[src/rtl/axi_pkg.sv]
// AXI response codes shared by the slave-side blocks.
package axi_pkg;
    localparam logic [1:0] OKAY   = 2'b00;
    localparam logic [1:0] SLVERR = 2'b10;
endpackage

[src/rtl/axi_ram_rw_arbiter.sv]
// AXI4 slave that time-shares one single-port synchronous RAM between whole
// write and read bursts, round-robin on simultaneous requests.
module axi_ram_rw_arbiter
    import axi_pkg::*;
#(
    parameter int DATA_WIDTH = 32,
    parameter int ADDR_WIDTH = 32,
    parameter int STRB_WIDTH = DATA_WIDTH / 8,
    parameter int ID_WIDTH   = 8
) (
    input  logic                                        clk,
    input  logic                                        rst,
    input  logic [ID_WIDTH-1:0]                         s_axi_awid,
    input  logic [ADDR_WIDTH-1:0]                       s_axi_awaddr,
    input  logic [7:0]                                  s_axi_awlen,
    input  logic                                        s_axi_awvalid,
    output logic                                        s_axi_awready,
    input  logic [DATA_WIDTH-1:0]                       s_axi_wdata,
    input  logic [STRB_WIDTH-1:0]                       s_axi_wstrb,
    input  logic                                        s_axi_wlast,
    input  logic                                        s_axi_wvalid,
    output logic                                        s_axi_wready,
    output logic [ID_WIDTH-1:0]                         s_axi_bid,
    output logic [1:0]                                  s_axi_bresp,
    output logic                                        s_axi_bvalid,
    input  logic                                        s_axi_bready,
    input  logic [ID_WIDTH-1:0]                         s_axi_arid,
    input  logic [ADDR_WIDTH-1:0]                       s_axi_araddr,
    input  logic [7:0]                                  s_axi_arlen,
    input  logic                                        s_axi_arvalid,
    output logic                                        s_axi_arready,
    output logic [ID_WIDTH-1:0]                         s_axi_rid,
    output logic [DATA_WIDTH-1:0]                       s_axi_rdata,
    output logic [1:0]                                  s_axi_rresp,
    output logic                                        s_axi_rlast,
    output logic                                        s_axi_rvalid,
    input  logic                                        s_axi_rready,
    output logic                                        mem_en,
    output logic [STRB_WIDTH-1:0]                       mem_we,
    output logic [ADDR_WIDTH-$clog2(STRB_WIDTH)-1:0]    mem_addr,
    output logic [DATA_WIDTH-1:0]                       mem_wdata,
    input  logic [DATA_WIDTH-1:0]                       mem_rdata
);
    localparam int ADDR_LSB = $clog2(STRB_WIDTH);
    localparam int MEM_AW   = ADDR_WIDTH - ADDR_LSB;

    typedef enum logic [1:0] {IDLE, WRITE, WRESP, READ} state_t;

    state_t              state;
    logic                last_rd;
    logic [ID_WIDTH-1:0] id_q;
    logic [MEM_AW-1:0]   addr_q;
    logic [7:0]          len_q;
    logic [7:0]          beat_q;
    logic [8:0]          iss_q;
    logic                err_q;
    logic                rvalid_q;

    logic grant_w, w_hs, r_hs, rd_issue, last_beat;
    logic unused_addr_lsb;

    assign unused_addr_lsb = ^{s_axi_awaddr[ADDR_LSB-1:0], s_axi_araddr[ADDR_LSB-1:0]};

    // Write wins a tie only when read had the previous grant.
    assign grant_w       = s_axi_awvalid && (!s_axi_arvalid || last_rd);
    assign s_axi_awready = (state == IDLE) && grant_w;
    assign s_axi_arready = (state == IDLE) && s_axi_arvalid && !grant_w;
    assign s_axi_wready  = (state == WRITE);

    assign w_hs      = s_axi_wready && s_axi_wvalid;
    assign r_hs      = rvalid_q && s_axi_rready;
    assign last_beat = (beat_q == len_q);
    // Only fetch when the R slot is free or being drained this cycle, so
    // mem_rdata (held by the RAM) is the stall buffer.
    assign rd_issue  = (state == READ) && (iss_q <= {1'b0, len_q}) &&
                       (!rvalid_q || s_axi_rready);

    assign mem_en    = w_hs || rd_issue;
    assign mem_we    = w_hs ? s_axi_wstrb : '0;
    assign mem_addr  = addr_q;
    assign mem_wdata = s_axi_wdata;

    assign s_axi_bvalid = (state == WRESP);
    assign s_axi_bid    = id_q;
    assign s_axi_bresp  = (s_axi_bvalid && err_q) ? SLVERR : OKAY;

    assign s_axi_rvalid = rvalid_q;
    assign s_axi_rid    = id_q;
    assign s_axi_rdata  = mem_rdata;
    assign s_axi_rresp  = OKAY;
    assign s_axi_rlast  = rvalid_q && last_beat;

    always_ff @(posedge clk) begin
        if (rst) begin
            state    <= IDLE;
            last_rd  <= 1'b1;
            id_q     <= '0;
            addr_q   <= '0;
            len_q    <= '0;
            beat_q   <= '0;
            iss_q    <= '0;
            err_q    <= 1'b0;
            rvalid_q <= 1'b0;
        end else begin
            case (state)
                IDLE: begin
                    if (s_axi_awready) begin
                        id_q    <= s_axi_awid;
                        addr_q  <= s_axi_awaddr[ADDR_WIDTH-1:ADDR_LSB];
                        len_q   <= s_axi_awlen;
                        beat_q  <= '0;
                        err_q   <= 1'b0;
                        last_rd <= 1'b0;
                        state   <= WRITE;
                    end else if (s_axi_arready) begin
                        id_q    <= s_axi_arid;
                        addr_q  <= s_axi_araddr[ADDR_WIDTH-1:ADDR_LSB];
                        len_q   <= s_axi_arlen;
                        beat_q  <= '0;
                        iss_q   <= '0;
                        last_rd <= 1'b1;
                        state   <= READ;
                    end
                end
                WRITE: begin
                    if (w_hs) begin
                        addr_q <= addr_q + MEM_AW'(1);
                        beat_q <= beat_q + 8'd1;
                        if (s_axi_wlast != last_beat) err_q <= 1'b1;
                        if (last_beat) state <= WRESP;
                    end
                end
                WRESP: begin
                    if (s_axi_bready) begin
                        err_q <= 1'b0;
                        state <= IDLE;
                    end
                end
                READ: begin
                    if (rd_issue) begin
                        addr_q <= addr_q + MEM_AW'(1);
                        iss_q  <= iss_q + 9'd1;
                    end
                    if (rd_issue)          rvalid_q <= 1'b1;
                    else if (s_axi_rready) rvalid_q <= 1'b0;
                    if (r_hs) begin
                        beat_q <= beat_q + 8'd1;
                        if (last_beat) state <= IDLE;
                    end
                end
                default: state <= IDLE;
            endcase
        end
    end
endmodule

[config.mk]
export PLATFORM = asap7
export DESIGN_NAME = axi_ram_rw_arbiter
export DESIGN_NICKNAME = d
export VERILOG_FILES = /design/src/rtl/axi_pkg.sv /design/src/rtl/axi_ram_rw_arbiter.sv
export SDC_FILE = /design/constraint.sdc
export NUM_CORES = 1
export LEC_CHECK = 0
export BUFFER_PORTS_ARGS = -buffer_cell BUFx2_ASAP7_75t_R
export CORE_ASPECT_RATIO = 1.4
export CORE_UTILIZATION = 48
export CORNER = BC
export CTS_CLUSTER_SIZE = 30
export DETAILED_ROUTE_END_ITERATION = 12
export MAX_ROUTING_LAYER = M5
export PLACE_DENSITY = 0.83
export SETUP_SLACK_MARGIN = 15.0
export SLEW_MARGIN = 10
export SYNTH_ARGS = -nofsm -noshare
export SYNTH_HDL_FRONTEND = slang
export SYNTH_SLANG_ARGS = --single-unit
[constraint.sdc]
# times in ps, capacitances in fF
create_clock -name clk -period 340 [get_ports clk]
set_input_delay 0 -clock clk [delete_from_list [all_inputs] [get_ports clk]]
set_output_delay 0 -clock clk [all_outputs]
set_load 2 [all_outputs]
# Word level (Yosys, flattened, before mapping)

Index checks and enable logic that the tools add are counted.

Register bits after elaboration: 68
Output and inout bits: 125
Logic and storage cells: 95

Add/subtract/negate cells: 3
Magnitude comparators: 1
Equal/unequal tests: 16
Multiplexer cells: 37
Reduce and logical (&&, ||, !) cells: 29

Operators with widths:

| operator                                      | number |
|---|---|
| 2-to-1 mux 30 bit                             | 4 |
| one-hot mux 30 bit (3 select lines)           | 1 |
| 2-to-1 mux 8 bit                              | 8 |
| adder 30 x 1 -> 30 bit, second input constant | 1 |
| 2-to-1 mux 9 bit                              | 3 |
| one-hot mux 8 bit (3 select lines)            | 1 |
| one-hot mux 9 bit (2 select lines)            | 1 |
| 2-to-1 mux 2 bit                              | 8 |
| != test 2 bit, second input constant          | 6 |
| AND reduction 4 bit                           | 3 |
| logical AND 1 bit                             | 10 |
| adder 9 x 1 -> 9 bit, second input constant   | 1 |
| <= comparator 9 x 8 -> 1 bit                  | 1 |
| adder 8 x 1 -> 8 bit, second input constant   | 1 |
| equality test 8 bit                           | 1 |
| 2-to-1 mux 1 bit                              | 8 |
| != test 2 x 1 -> 1 bit, second input constant | 4 |
| one-hot mux 2 bit (4 select lines)            | 1 |
| AND reduction 6 bit                           | 1 |
| nonzero test 2 bit                            | 3 |
| nonzero test 3 bit                            | 2 |
| AND reduction 5 bit                           | 1 |
| equality test 2 bit, second input constant    | 2 |
| 2-to-1 mux 4 bit                              | 1 |
| 8 further kinds                               | 13 |

# Longest topological paths before layout

Gate-level depths: netlist (run 1).

Depth in word-level cells: 8
Gate-level depth with buffers: 10

# Worst setup path after synthesis (run 1)

Ideal clock, no wire load.

Path type: reg2reg
Start: reg addr_q[0], in the netlist mem_addr[0]
End: reg addr_q[26], in the netlist mem_addr[26]
Library setup time: 15.1 ps
Arrival: 274.7 ps
Required time: 324.9 ps
Path slack: 50.2 ps
Stages on the path, launching flop included: 9
Buffers on the path: 1
Clock period less this slack: 289.8 ps
Cell sequence: DFFHQNx1 OR5x1 BUFx3 OR4x1 OR5x1 OR4x2 INVx1 AND5x1 OA31x2

Word-level cells in the longest chain between the ends: 3

Ends and longest elaborated chain:

| element                                     | line                                                 | text |
|---|---|---|
| start: declaration                          | axi_ram_rw_arbiter.sv:52                             | `logic [MEM_AW-1:0] addr_q;` |
| start signal: assignment                    | axi_ram_rw_arbiter.sv:109                            | `addr_q <= s_axi_awaddr[ADDR_WIDTH-1:ADDR_LSB];` |
| start signal: assignment                    | axi_ram_rw_arbiter.sv:117                            | `addr_q <= s_axi_araddr[ADDR_WIDTH-1:ADDR_LSB];` |
| start signal: assignment                    | axi_ram_rw_arbiter.sv:127                            | `addr_q <= addr_q + MEM_AW'(1);` |
| adder 30 x 1 -> 30 bit (*)                  | axi_ram_rw_arbiter.sv:127, axi_ram_rw_arbiter.sv:141 |  |
| 2-to-1 mux 30 bit, on equally long branches | axi_ram_rw_arbiter.sv:140, axi_ram_rw_arbiter.sv:126 |  |
| one-hot mux 30 bit (3 select lines) (*)     | axi_ram_rw_arbiter.sv:105                            | `case (state)` |

Every way passes the cells marked *; elsewhere a longest branch is shown, timed or not. The select of a mux whose other input is x is not followed.
A chain may end at the register's enable or synchronous reset.

# Final worst setup path (run 1)

Start: reg addr_q[8], in the netlist mem_addr[8]
End: reg addr_q[27], in the netlist mem_addr[27]

Same word-level chain as after synthesis.

==> results.yml, run 1 <==
run_status:
  outcome: "finished, final reports clean"
detailed_routing:
  drtIter0Drc: 178
  remaining_drc_errors: 0
  via_count: 6450
  first_pass_iters: 4
  ant_nets: 0
  vias_per_cell: 6.95
  detail_route.wl_per_cell_um: 1.99
  wirelength_mm: 1.84
pwr:
  seq_power_share_pct: 30.0
  power_density_nw_per_um2: 22300
  finalPower_mw: 1.98
  p_int_mw: 1.19
  vdd_ir_drop_max_mv: 7.89
  power_frac_clock_pct: 10.1
  p_leak_nw: 53.3
  p_sw_share_pct: 39.9
  p_sw_mw: 0.790
  power_frac_comb_pct: 59.9
final_layout:
  nets: 989
  mostFrequentLayoutCell: "BUFx2"
  design_area_um2: 89.1
  n_antenna_cell: 0
  layout_common_cells: "271 x BUFx2, 82 x INVx1, 68 x DFFHQNx1, 61 x OA211x2, 41 x AND3x1"
  areaGrowthSynthToFinish_pct: 23.3
  final_cells: 928
  drive_gt1_share_pct: 53.2
floorplanning:
  core_area_um2: 148
  die_h_um: 16.5
  dieWidth_um: 12.4
  ios: 297
  die_area_um2: 204
  rows: 53
  initial_utilization_pct: 48.9
clock_tree:
  cts.sinks: 68
  cts_resized: 0
  clk_pin_slew_ps: 17
  cts_htree_levels: 3
  numCtsBuffers: 9
  cts_tree: "built"
  clk_latency_ps: 47
  clockRootBuffer: "BUFx4"
  clockBufferDepth: 2
sta:
  fin_crit_ps: 299
  finalSetupTns_ps: 0
  layout_worst_path_cycle_share_pct: 88.1
  fmax_ghz: 3.34
  hold_viol: 0
  setup_viol: 0
  slew_viol_final: 0
  worstMarginPinSlew_ps: 122
  rsz0062_at_grt: "false"
  fin_skew_ps: 2.96
  timing.final.ws_setup_ps: 40.6
  timing.slew.headroom_pct: 62.0
place:
  dp_slack_ps: 41.8
  io_buffer_count: 161
  placed_cells: 806
  dpl_cell_area_um2: 79.8
  place_hpwl_mm: 1.32
  gp_congestion: 0.579
run:
  maxCapViolCount: 0
yosys:
  avgSynthCellArea_um2: 0.113
  ys_ff_latch: 68
  synth_area_leaders: "DFFHQNx1 27%, BUFx2 11%, OA211x2 9.9%, AND3x1 5.0%, INVx1 5.0%"
  synth_flop_cell: "DFFHQNx1"
  ys_types: 33
  async_flop_share_pct: 0
  ys_seq_area_share_pct: 27.5
  syn_inst: 640
  syn_area_um2: 72.2
  synth_top_cell_area_share_pct: 27.5
  yosys.area.top_type: "DFFHQNx1"
  ys_warn_count: 1
setup_path:
  critical_path.startpoint_type: "flip-flop"
  cp.required_ps: 384
  cp_data_arrival_time_ps: 343
  cp-end-kind: "flip-flop"
  crit_fanout: 6
  worstSetupPathType: "reg -> reg"
global_routing:
  grt_max_degree: 69
  grt_overflow_total: 0
  first_global_vias: 6346
  track_usage_pct: 14.3
  grt_pass1_wl_mm: 2.92
min_path:
  hold_class: "in -> out"
==> final timing paths <==
kind	slack (ps)	startpoint	end	cells after the start
setup / recovery	41	mem_addr[8]	mem_addr[27]	9
hold / removal	0.04	mem_rdata[9]	s_axi_rdata[9]	0
setup reg to reg	41	mem_addr[8]	mem_addr[27]	9
hold reg to reg	38	last_rd	last_rd	1
==> routing by layer <==
layer	vias up	routed length [um]	track usage [%]	part of all wire, %
M7	-	0	-	0
M6	0	0	-	0
M5	0	125	4.78	6.8
M4	231	226	4.47	12
M3	454	921	23.0	50
M2	3262	570	21.3	31
M1	2503	-	-	-
==> flip-flops by register name, indices dropped and copies added, names as in the netlist <==
register,flops
beat_q,8
err_q,1
iss_q,9
last_rd,1
len_q,8
mem_addr,30
s_axi_bid,8
s_axi_rvalid,1
state,2
==> cell families (layout without fill, tap and decap cells) <==
| logic type | Yosys count | in the layout | synth area share [%] |
|---|---|---|---|
| fa+ha+maj | 1 | 1 | 0.182 |
| flops | 68 | 68 | 27.5 |
| xor+xnor | 20 | 20 | 4.44 |
| simple gates | 175 | 175 | 21.9 |
| buf+inv | 195 | 375 | 16.4 |
| compound gates | 180 | 180 | 29.5 |
| other cells | 1 | 3 | 0.0606 |
==> power groups by stage <==
stage                     combinational (mW)  sequential, mW  clock [mW]
final                                   1.19           0.595       0.200
after global routing                    1.24           0.601       0.211
after CTS                               1.18           0.593       0.202
after detailed placement                1.10           0.605           0
after global placement                  1.09           0.601           0
after floorplan                        0.955           0.580           0
==> worst max-delay path, stage by stage, from the launching register on <==
cell and delay (ps):
DFFHQNx1 50, OR5x1 41, OR4x1 41, OR5x1 45, OR4x2 41, OR2x2 22, NAND2x1 8, AO21x1 14
AOI221x1 11, BUFx2 19
==> metrics by stage <==
| stage | util [%] | hold WS, ps |
|---|---|---|
| finish | 60.3 | 0.0411 |
| CTS | 60.3 | 0.0472 |
| floorplan | - | 9.97 |
| global placement | 54.1 | 0.0472 |
| global route | 60.3 | 0.0212 |
| detailed placement | 54.1 | 0.0472 |
==> synth_stat cells, types with 7 or more instances <==
cell        n
AND2x2     22
AND3x1     41
AO21x1     37
AO221x1     7
AOI211x1   10
AOI21x1    15
BUFx2     112
DFFHQNx1   68
INVx1      82
NAND2x1    33
NOR2x1     11
OA211x2    61
OA21x2     17
OAI21x1    14
OR2x2      15
OR3x1      28
OR4x1       7
OR5x1       9
XNOR2x2     8
XOR2x2     12
==> repair_timing <==
item / in CTS / in global routing
hold buffers: 105 / 1
endpoints found under the hold margin: 40 / 1
setup buffers: 0 / 0
==> cell type report <==
type | count | area [um2]
Timing Repair Buffer | 277 | 20.4
Tie cell | 3 | 0.131
Multi-Input combinational cell | 376 | 40.5
Fill cell | 748 | 58.5
Sequential cell | 68 | 19.8
Inverter | 82 | 3.59
Clock buffer | 15 | 1.44
Clock inverter | 1 | 0.0729
Tap cell | 106 | 3.09
Power figures use the tool's default switching activity.
==> run 2, diff against run 1 <==
--- a/config.mk
+++ b/config.mk
@@ -11,9 +11,9 @@
 export CORNER = BC
 export CTS_CLUSTER_SIZE = 30
 export DETAILED_ROUTE_END_ITERATION = 12
-export MAX_ROUTING_LAYER = M5
 export PLACE_DENSITY = 0.83
 export SETUP_SLACK_MARGIN = 15.0
+export SKIP_CTS_REPAIR_TIMING = 1
 export SLEW_MARGIN = 10
 export SYNTH_ARGS = -nofsm -noshare
 export SYNTH_HDL_FRONTEND = slang
==> run 2 against run 1 <==
Compared with the run above: critical path depth rose by 1; first-iteration DRC count increased by 13%; core utilization is 0.21 points higher; final area grew 0.34%; wire length up 0.22%; combinational power barely moved; sequential cell count stayed put; critical endpoint is now mem_addr[18]; highest routed layer is now M6.
==> results.yml, run 2 (same netlist as run 1, synthesis figures left out) <==
final_layout:
  mostFrequentLayoutCell: "BUFx2"
  drive_gt1_share_pct: 53.3
  largest_register_ffs: 30
  n_antenna_cell: 0
  areaGrowthSynthToFinish_pct: 23.7
  nets: 991
  layout_common_cells: "270 x BUFx2, 82 x INVx1, 68 x DFFHQNx1, 61 x OA211x2, 41 x AND3x1"
  final_cells: 930
pwr:
  seq_power_share_pct: 29.6
  vdd_ir_drop_max_mv: 6.97
  p_leak_nw: 53.6
  p_sw_mw: 0.796
  power_frac_clock_pct: 10.8
  power_density_nw_per_um2: 22400
  power_frac_comb_pct: 59.6
  p_int_mw: 1.21
  p_sw_share_pct: 39.7
place:
  gp_congestion: 0.574
  io_buffer_count: 161
  placed_cells: 806
  place_hpwl_mm: 1.32
detailed_routing:
  dr_wl_m4_um: 209
  via_count: 6427
  vias_per_cell: 6.91
  ant_nets: 0
  wirelength_mm: 1.85
  wl_m3_um: 961
  wirelength_m2_um: 566
  first_pass_iters: 6
  drtIter0Drc: 202
  remaining_drc_errors: 0
  detail_route.wl_per_cell_um: 1.99
  top_layer: "M6"
sta:
  layout_worst_path_cycle_share_pct: 88.7
  finalSetupTns_ps: 0
  setup_viol: 0
  fin_crit_ps: 302
  slew_viol_final: 0
  hold_viol: 0
  timing.slew.headroom_pct: 58.9
  worstMarginPinSlew_ps: 131
  rsz0062_at_grt: "false"
  fin_skew_ps: 2.89
  fmax_ghz: 3.31
clock_tree:
  clockRootBuffer: "BUFx4"
  numCtsBuffers: 9
  cts.sinks: 68
  clockBufferDepth: 2
  cts_tree: "built"
  clk_latency_ps: 47
  cts_htree_levels: 3
  clk_pin_slew_ps: 17
run_status:
  outcome: "finished, final reports clean"
min_path:
  hold_class: "in -> out"
global_routing:
  grt_max_degree: 69
  grt_overflow_total: 0
  first_global_vias: 5759
  track_usage_pct: 10.1
  grt_pass1_wl_mm: 2.67
floorplanning:
  rows: 53
  core_area_um2: 148
  die_area_um2: 204
  die_h_um: 16.5
  initial_utilization_pct: 48.9
  ios: 297
  dieWidth_um: 12.4
setup_path:
  critical_path.startpoint_type: "flip-flop"
  crit_fanout: 68
  cp_data_arrival_time_ps: 344
  cp.required_ps: 382
  critPathLaunch: "state[0]"
  worstSetupPathType: "reg -> reg"
  crit_end: "mem_addr[18]"
  timing.rr.start: "state[0]"
  cp_slowest_cell: "DFFHQNx1"
  crit_cells: 10
  cp-end-kind: "flip-flop"
  r2r_end: "mem_addr[18]"
  crit_chain: "BUFx3 -> NAND2x1 -> OR2x2 -> BUFx3 -> AND3x1 -> AOI21x1 -> BUFx2 -> OA211x2 -> AOI211x1 -> BUFx2"
  cpPeakStageDelay_ps: 55
  crit_family: "buffers and inverters"
  r2r_cells: 10
  reg2reg_slack_ps: 38
  path_buf_inv: 4
run:
  maxCapViolCount: 0
==> run 2: worst min-delay path by stage <==
stage / start / end / cells past startpoint
floorplan: s_axi_rready / s_axi_rvalid / 2
global placement: s_axi_wdata[10] / mem_wdata[10] / 0
detailed placement: s_axi_wdata[10] / mem_wdata[10] / 0
CTS: s_axi_awid[3] / s_axi_bid[3] / 2
global route: mem_rdata[4] / s_axi_rdata[4] / 0
finish: mem_rdata[9] / s_axi_rdata[9] / 0
==> run 2: power groups by stage <==
stage / logic (mW) / registers (mW) / clock network, mW
detailed placement: 1.11 / 0.603 / 0
global route: 1.25 / 0.601 / 0.227
floorplan: 0.955 / 0.580 / 0
finish: 1.19 / 0.594 / 0.216
global placement: 1.09 / 0.601 / 0
CTS: 1.11 / 0.592 / 0.217
==> run 2: final cells by class <==
class	instances	area, um2
clock buffers	13	1.46
well taps	106	3.09
fillers	798	58.2
inverters	82	3.59
multi-input cells	376	40.5
tie cells	3	0.131
flip-flops and latches	68	19.8
clock inverters	3	0.219
repair buffers	279	20.5
==> run 2: metrics by stage <==
| step | setup WS (ps) | hold slack, ps | area, um2 | power, mW | utilization [%] |
|---|---|---|---|---|---|
| 2_1_floorplan | 50.2 | 9.97 | 72.3 | 1.54 | - |
| 3_3_place_gp | 44.8 | 0.0412 | 79.8 | 1.69 | 54.1 |
| 3_5_place_dp | 42.9 | 0.0412 | 79.8 | 1.71 | 54.1 |
| 4_1_cts | 46.1 | -29.5 | 81.5 | 1.92 | 55.2 |
| 5_1_grt | 28.0 | 0.0470 | 89.4 | 2.07 | 60.5 |
| 6_report | 38.3 | 0.0411 | 89.4 | 2.00 | 60.5 |
==> run 2: layer usage <==
metal,up-vias,global-route usage [%]
M5,32,3.85
M4,202,4.05
M7,-,0
M2,3251,19.9
M6,0,0.634
M3,435,21.1
M1,2507,-
==> run 3, diff against run 2 <==
--- a/config.mk
+++ b/config.mk
@@ -6,12 +6,14 @@
 export NUM_CORES = 1
 export LEC_CHECK = 0
 export BUFFER_PORTS_ARGS = -buffer_cell BUFx2_ASAP7_75t_R
+export CELL_PAD_IN_SITES_DETAIL_PLACEMENT = 1
+export CELL_PAD_IN_SITES_GLOBAL_PLACEMENT = 2
 export CORE_ASPECT_RATIO = 1.4
-export CORE_UTILIZATION = 48
+export CORE_UTILIZATION = 29
 export CORNER = BC
 export CTS_CLUSTER_SIZE = 30
 export DETAILED_ROUTE_END_ITERATION = 12
-export PLACE_DENSITY = 0.83
+export PLACE_DENSITY_LB_ADDON = 0.1
 export SETUP_SLACK_MARGIN = 15.0
 export SKIP_CTS_REPAIR_TIMING = 1
 export SLEW_MARGIN = 10
==> constraint.sdc (replaced) <==
# times in ps, capacitances in fF
create_clock -name clk -period 370 [get_ports clk]
set_input_delay 0 -clock clk [delete_from_list [all_inputs] [get_ports clk]]
set_output_delay 0 -clock clk [all_outputs]
set_load 2 [all_outputs]
==> run 3 against run 2 <==
Compared with the run above: critical path depth fell by 5; sequential cell count did not move; combinational power fell by 7%; wire length rose by 16%; non-clock buffer count rose by 2; worst hold slack barely moved; core utilization fell by 23 points; global-route usage fell by 2.2 points; highest routed layer unchanged.
==> results.yml, run 3 (same netlist as run 1, synthesis figures left out) <==
setup_path:
  cp_slowest_cell: "NOR2x1"
  crit_fanout: 38
  cp_data_arrival_time_ps: 342
  cpPeakStageDelay_ps: 67
  crit_end: "beat_q[2]"
  r2r_cells: 5
  critPathLaunch: "state[0]"
  critical_path.startpoint_type: "flip-flop"
  worstSetupPathType: "reg -> reg"
  r2r_end: "beat_q[2]"
  cp-end-kind: "flip-flop"
  crit_chain: "BUFx3 -> AND2x2 -> OA211x2 -> NOR2x1 -> AND4x1"
  cp.required_ps: 408
  crit_family: "simple AND/OR/NAND/NOR gates"
  crit_cells: 5
  timing.rr.start: "state[0]"
  path_buf_inv: 1
  reg2reg_slack_ps: 66
sta:
  worstMarginPinSlew_ps: 137
  setup_viol: 0
  hold_viol: 0
  fin_skew_ps: 3.40
  finalSetupTns_ps: 0
  fin_crit_ps: 304
  timing.slew.headroom_pct: 57.1
  fmax_ghz: 3.29
  rsz0062_at_grt: "false"
  slew_viol_final: 0
  holdWs_ps: 0.0411
  layout_worst_path_cycle_share_pct: 82.1
clock_tree:
  clk_latency_ps: 48
  cts.sinks: 68
  clk_pin_slew_ps: 18
  cts_htree_levels: 3
  clockBufferDepth: 2
  numCtsBuffers: 9
  cts_tree: "built"
  clockRootBuffer: "BUFx4"
final_layout:
  largest_register_ffs: 30
  nets: 993
  n_antenna_cell: 0
  fin_util_pct: 37.1
  mostFrequentLayoutCell: "BUFx2"
  layout_common_cells: "276 x BUFx2, 82 x INVx1, 68 x DFFHQNx1, 61 x OA211x2, 41 x AND3x1"
  drive_gt1_share_pct: 53.4
  areaGrowthSynthToFinish_pct: 25.3
  nFillCells: 1643
global_routing:
  grt_use_m3_pct: 17.0
  use_m2_pct: 15.4
  grt_max_degree: 69
  grt_pass1_wl_mm: 3.15
  grt_busiest_layer: "M3"
  track_usage_pct: 7.93
  first_global_vias: 5968
  grt_overflow_total: 0
  m4_usage_pct: 2.90
min_path:
  hold_class: "in -> out"
floorplanning:
  die_h_um: 20.7
  core_area_um2: 244
  initial_utilization_pct: 29.6
  dieWidth_um: 15.3
  ios: 297
  rows: 68
  die_area_um2: 317
detailed_routing:
  drtIter0Drc: 134
  wirelength_m2_um: 757
  remaining_drc_errors: 0
  wirelength_mm: 2.15
  dr_wl_m4_um: 161
  first_pass_iters: 4
  vias_per_cell: 6.53
  via_count: 6286
  wl_m3_mm: 1.11
  ant_nets: 0
  detail_route.wl_per_cell_um: 2.23
place:
  io_buffer_count: 161
  place_hpwl_mm: 1.56
  gp_congestion: 0.541
run:
  maxCapViolCount: 0
pwr:
  power_density_nw_per_um2: 20700
  vdd_ir_drop_max_mv: 2.93
  p_leak_nw: 53.8
run_status:
  outcome: "finished, final reports clean"
run 3: cell count changes in the layout (fill, tap and decap cells not counted), sizes merged:
cell,change
BUF,+5
INV,-3
run 3: layout make-up:
| type | instances | area (um2) | share of cell area, % |
|---|---|---|---|
| Inverter | 82 | 3.59 | 3.96 |
| Timing Repair Buffer | 281 | 20.7 | 22.8 |
| Tap cell | 136 | 3.97 | 4.38 |
| Clock buffer | 16 | 1.79 | 1.98 |
| Sequential cell | 68 | 19.8 | 21.9 |
| Multi-Input combinational cell | 376 | 40.5 | 44.8 |
| Tie cell | 3 | 0.131 | 0.145 |
run 3: worst min path at each step:
stage | start | to | cells after the start
6_report | s_axi_wdata[19] | mem_wdata[19] | 0
5_1_grt | s_axi_wdata[30] | mem_wdata[30] | 0
4_1_cts | s_axi_awid[7] | s_axi_bid[7] | 2
3_5_place_dp | s_axi_wdata[10] | mem_wdata[10] | 0
3_3_place_gp | s_axi_wdata[10] | mem_wdata[10] | 0
2_1_floorplan | s_axi_rready | s_axi_rvalid | 2
run 3: through the flow:
stage                     area, um2  instances  setup slack (ps)  total power [mW]
after floorplan                72.3        642              80.2              1.41
after global placement         80.6        835              60.7              1.59
after detailed placement       80.6        835              62.0              1.60
after CTS                      82.4        851              60.6              1.81
after global routing           90.5        962              51.0              1.95
final                          90.5        962              66.3              1.87
run 3: where the power goes:
part           leakage (nW)  internal [mW]  switching [mW]
clock network          1.40          0.114           0.103
registers              11.0          0.440           0.107
logic                  41.3          0.575           0.534
total                  53.8           1.13           0.743
run 3: layer usage:
layer / up-vias / part of all wire, %
M5: 50 / 5.0
M2: 3271 / 35
M4: 166 / 7.5
M1: 2511 / -
M7: - / 0
M3: 288 / 52
M6: 0 / 0.51
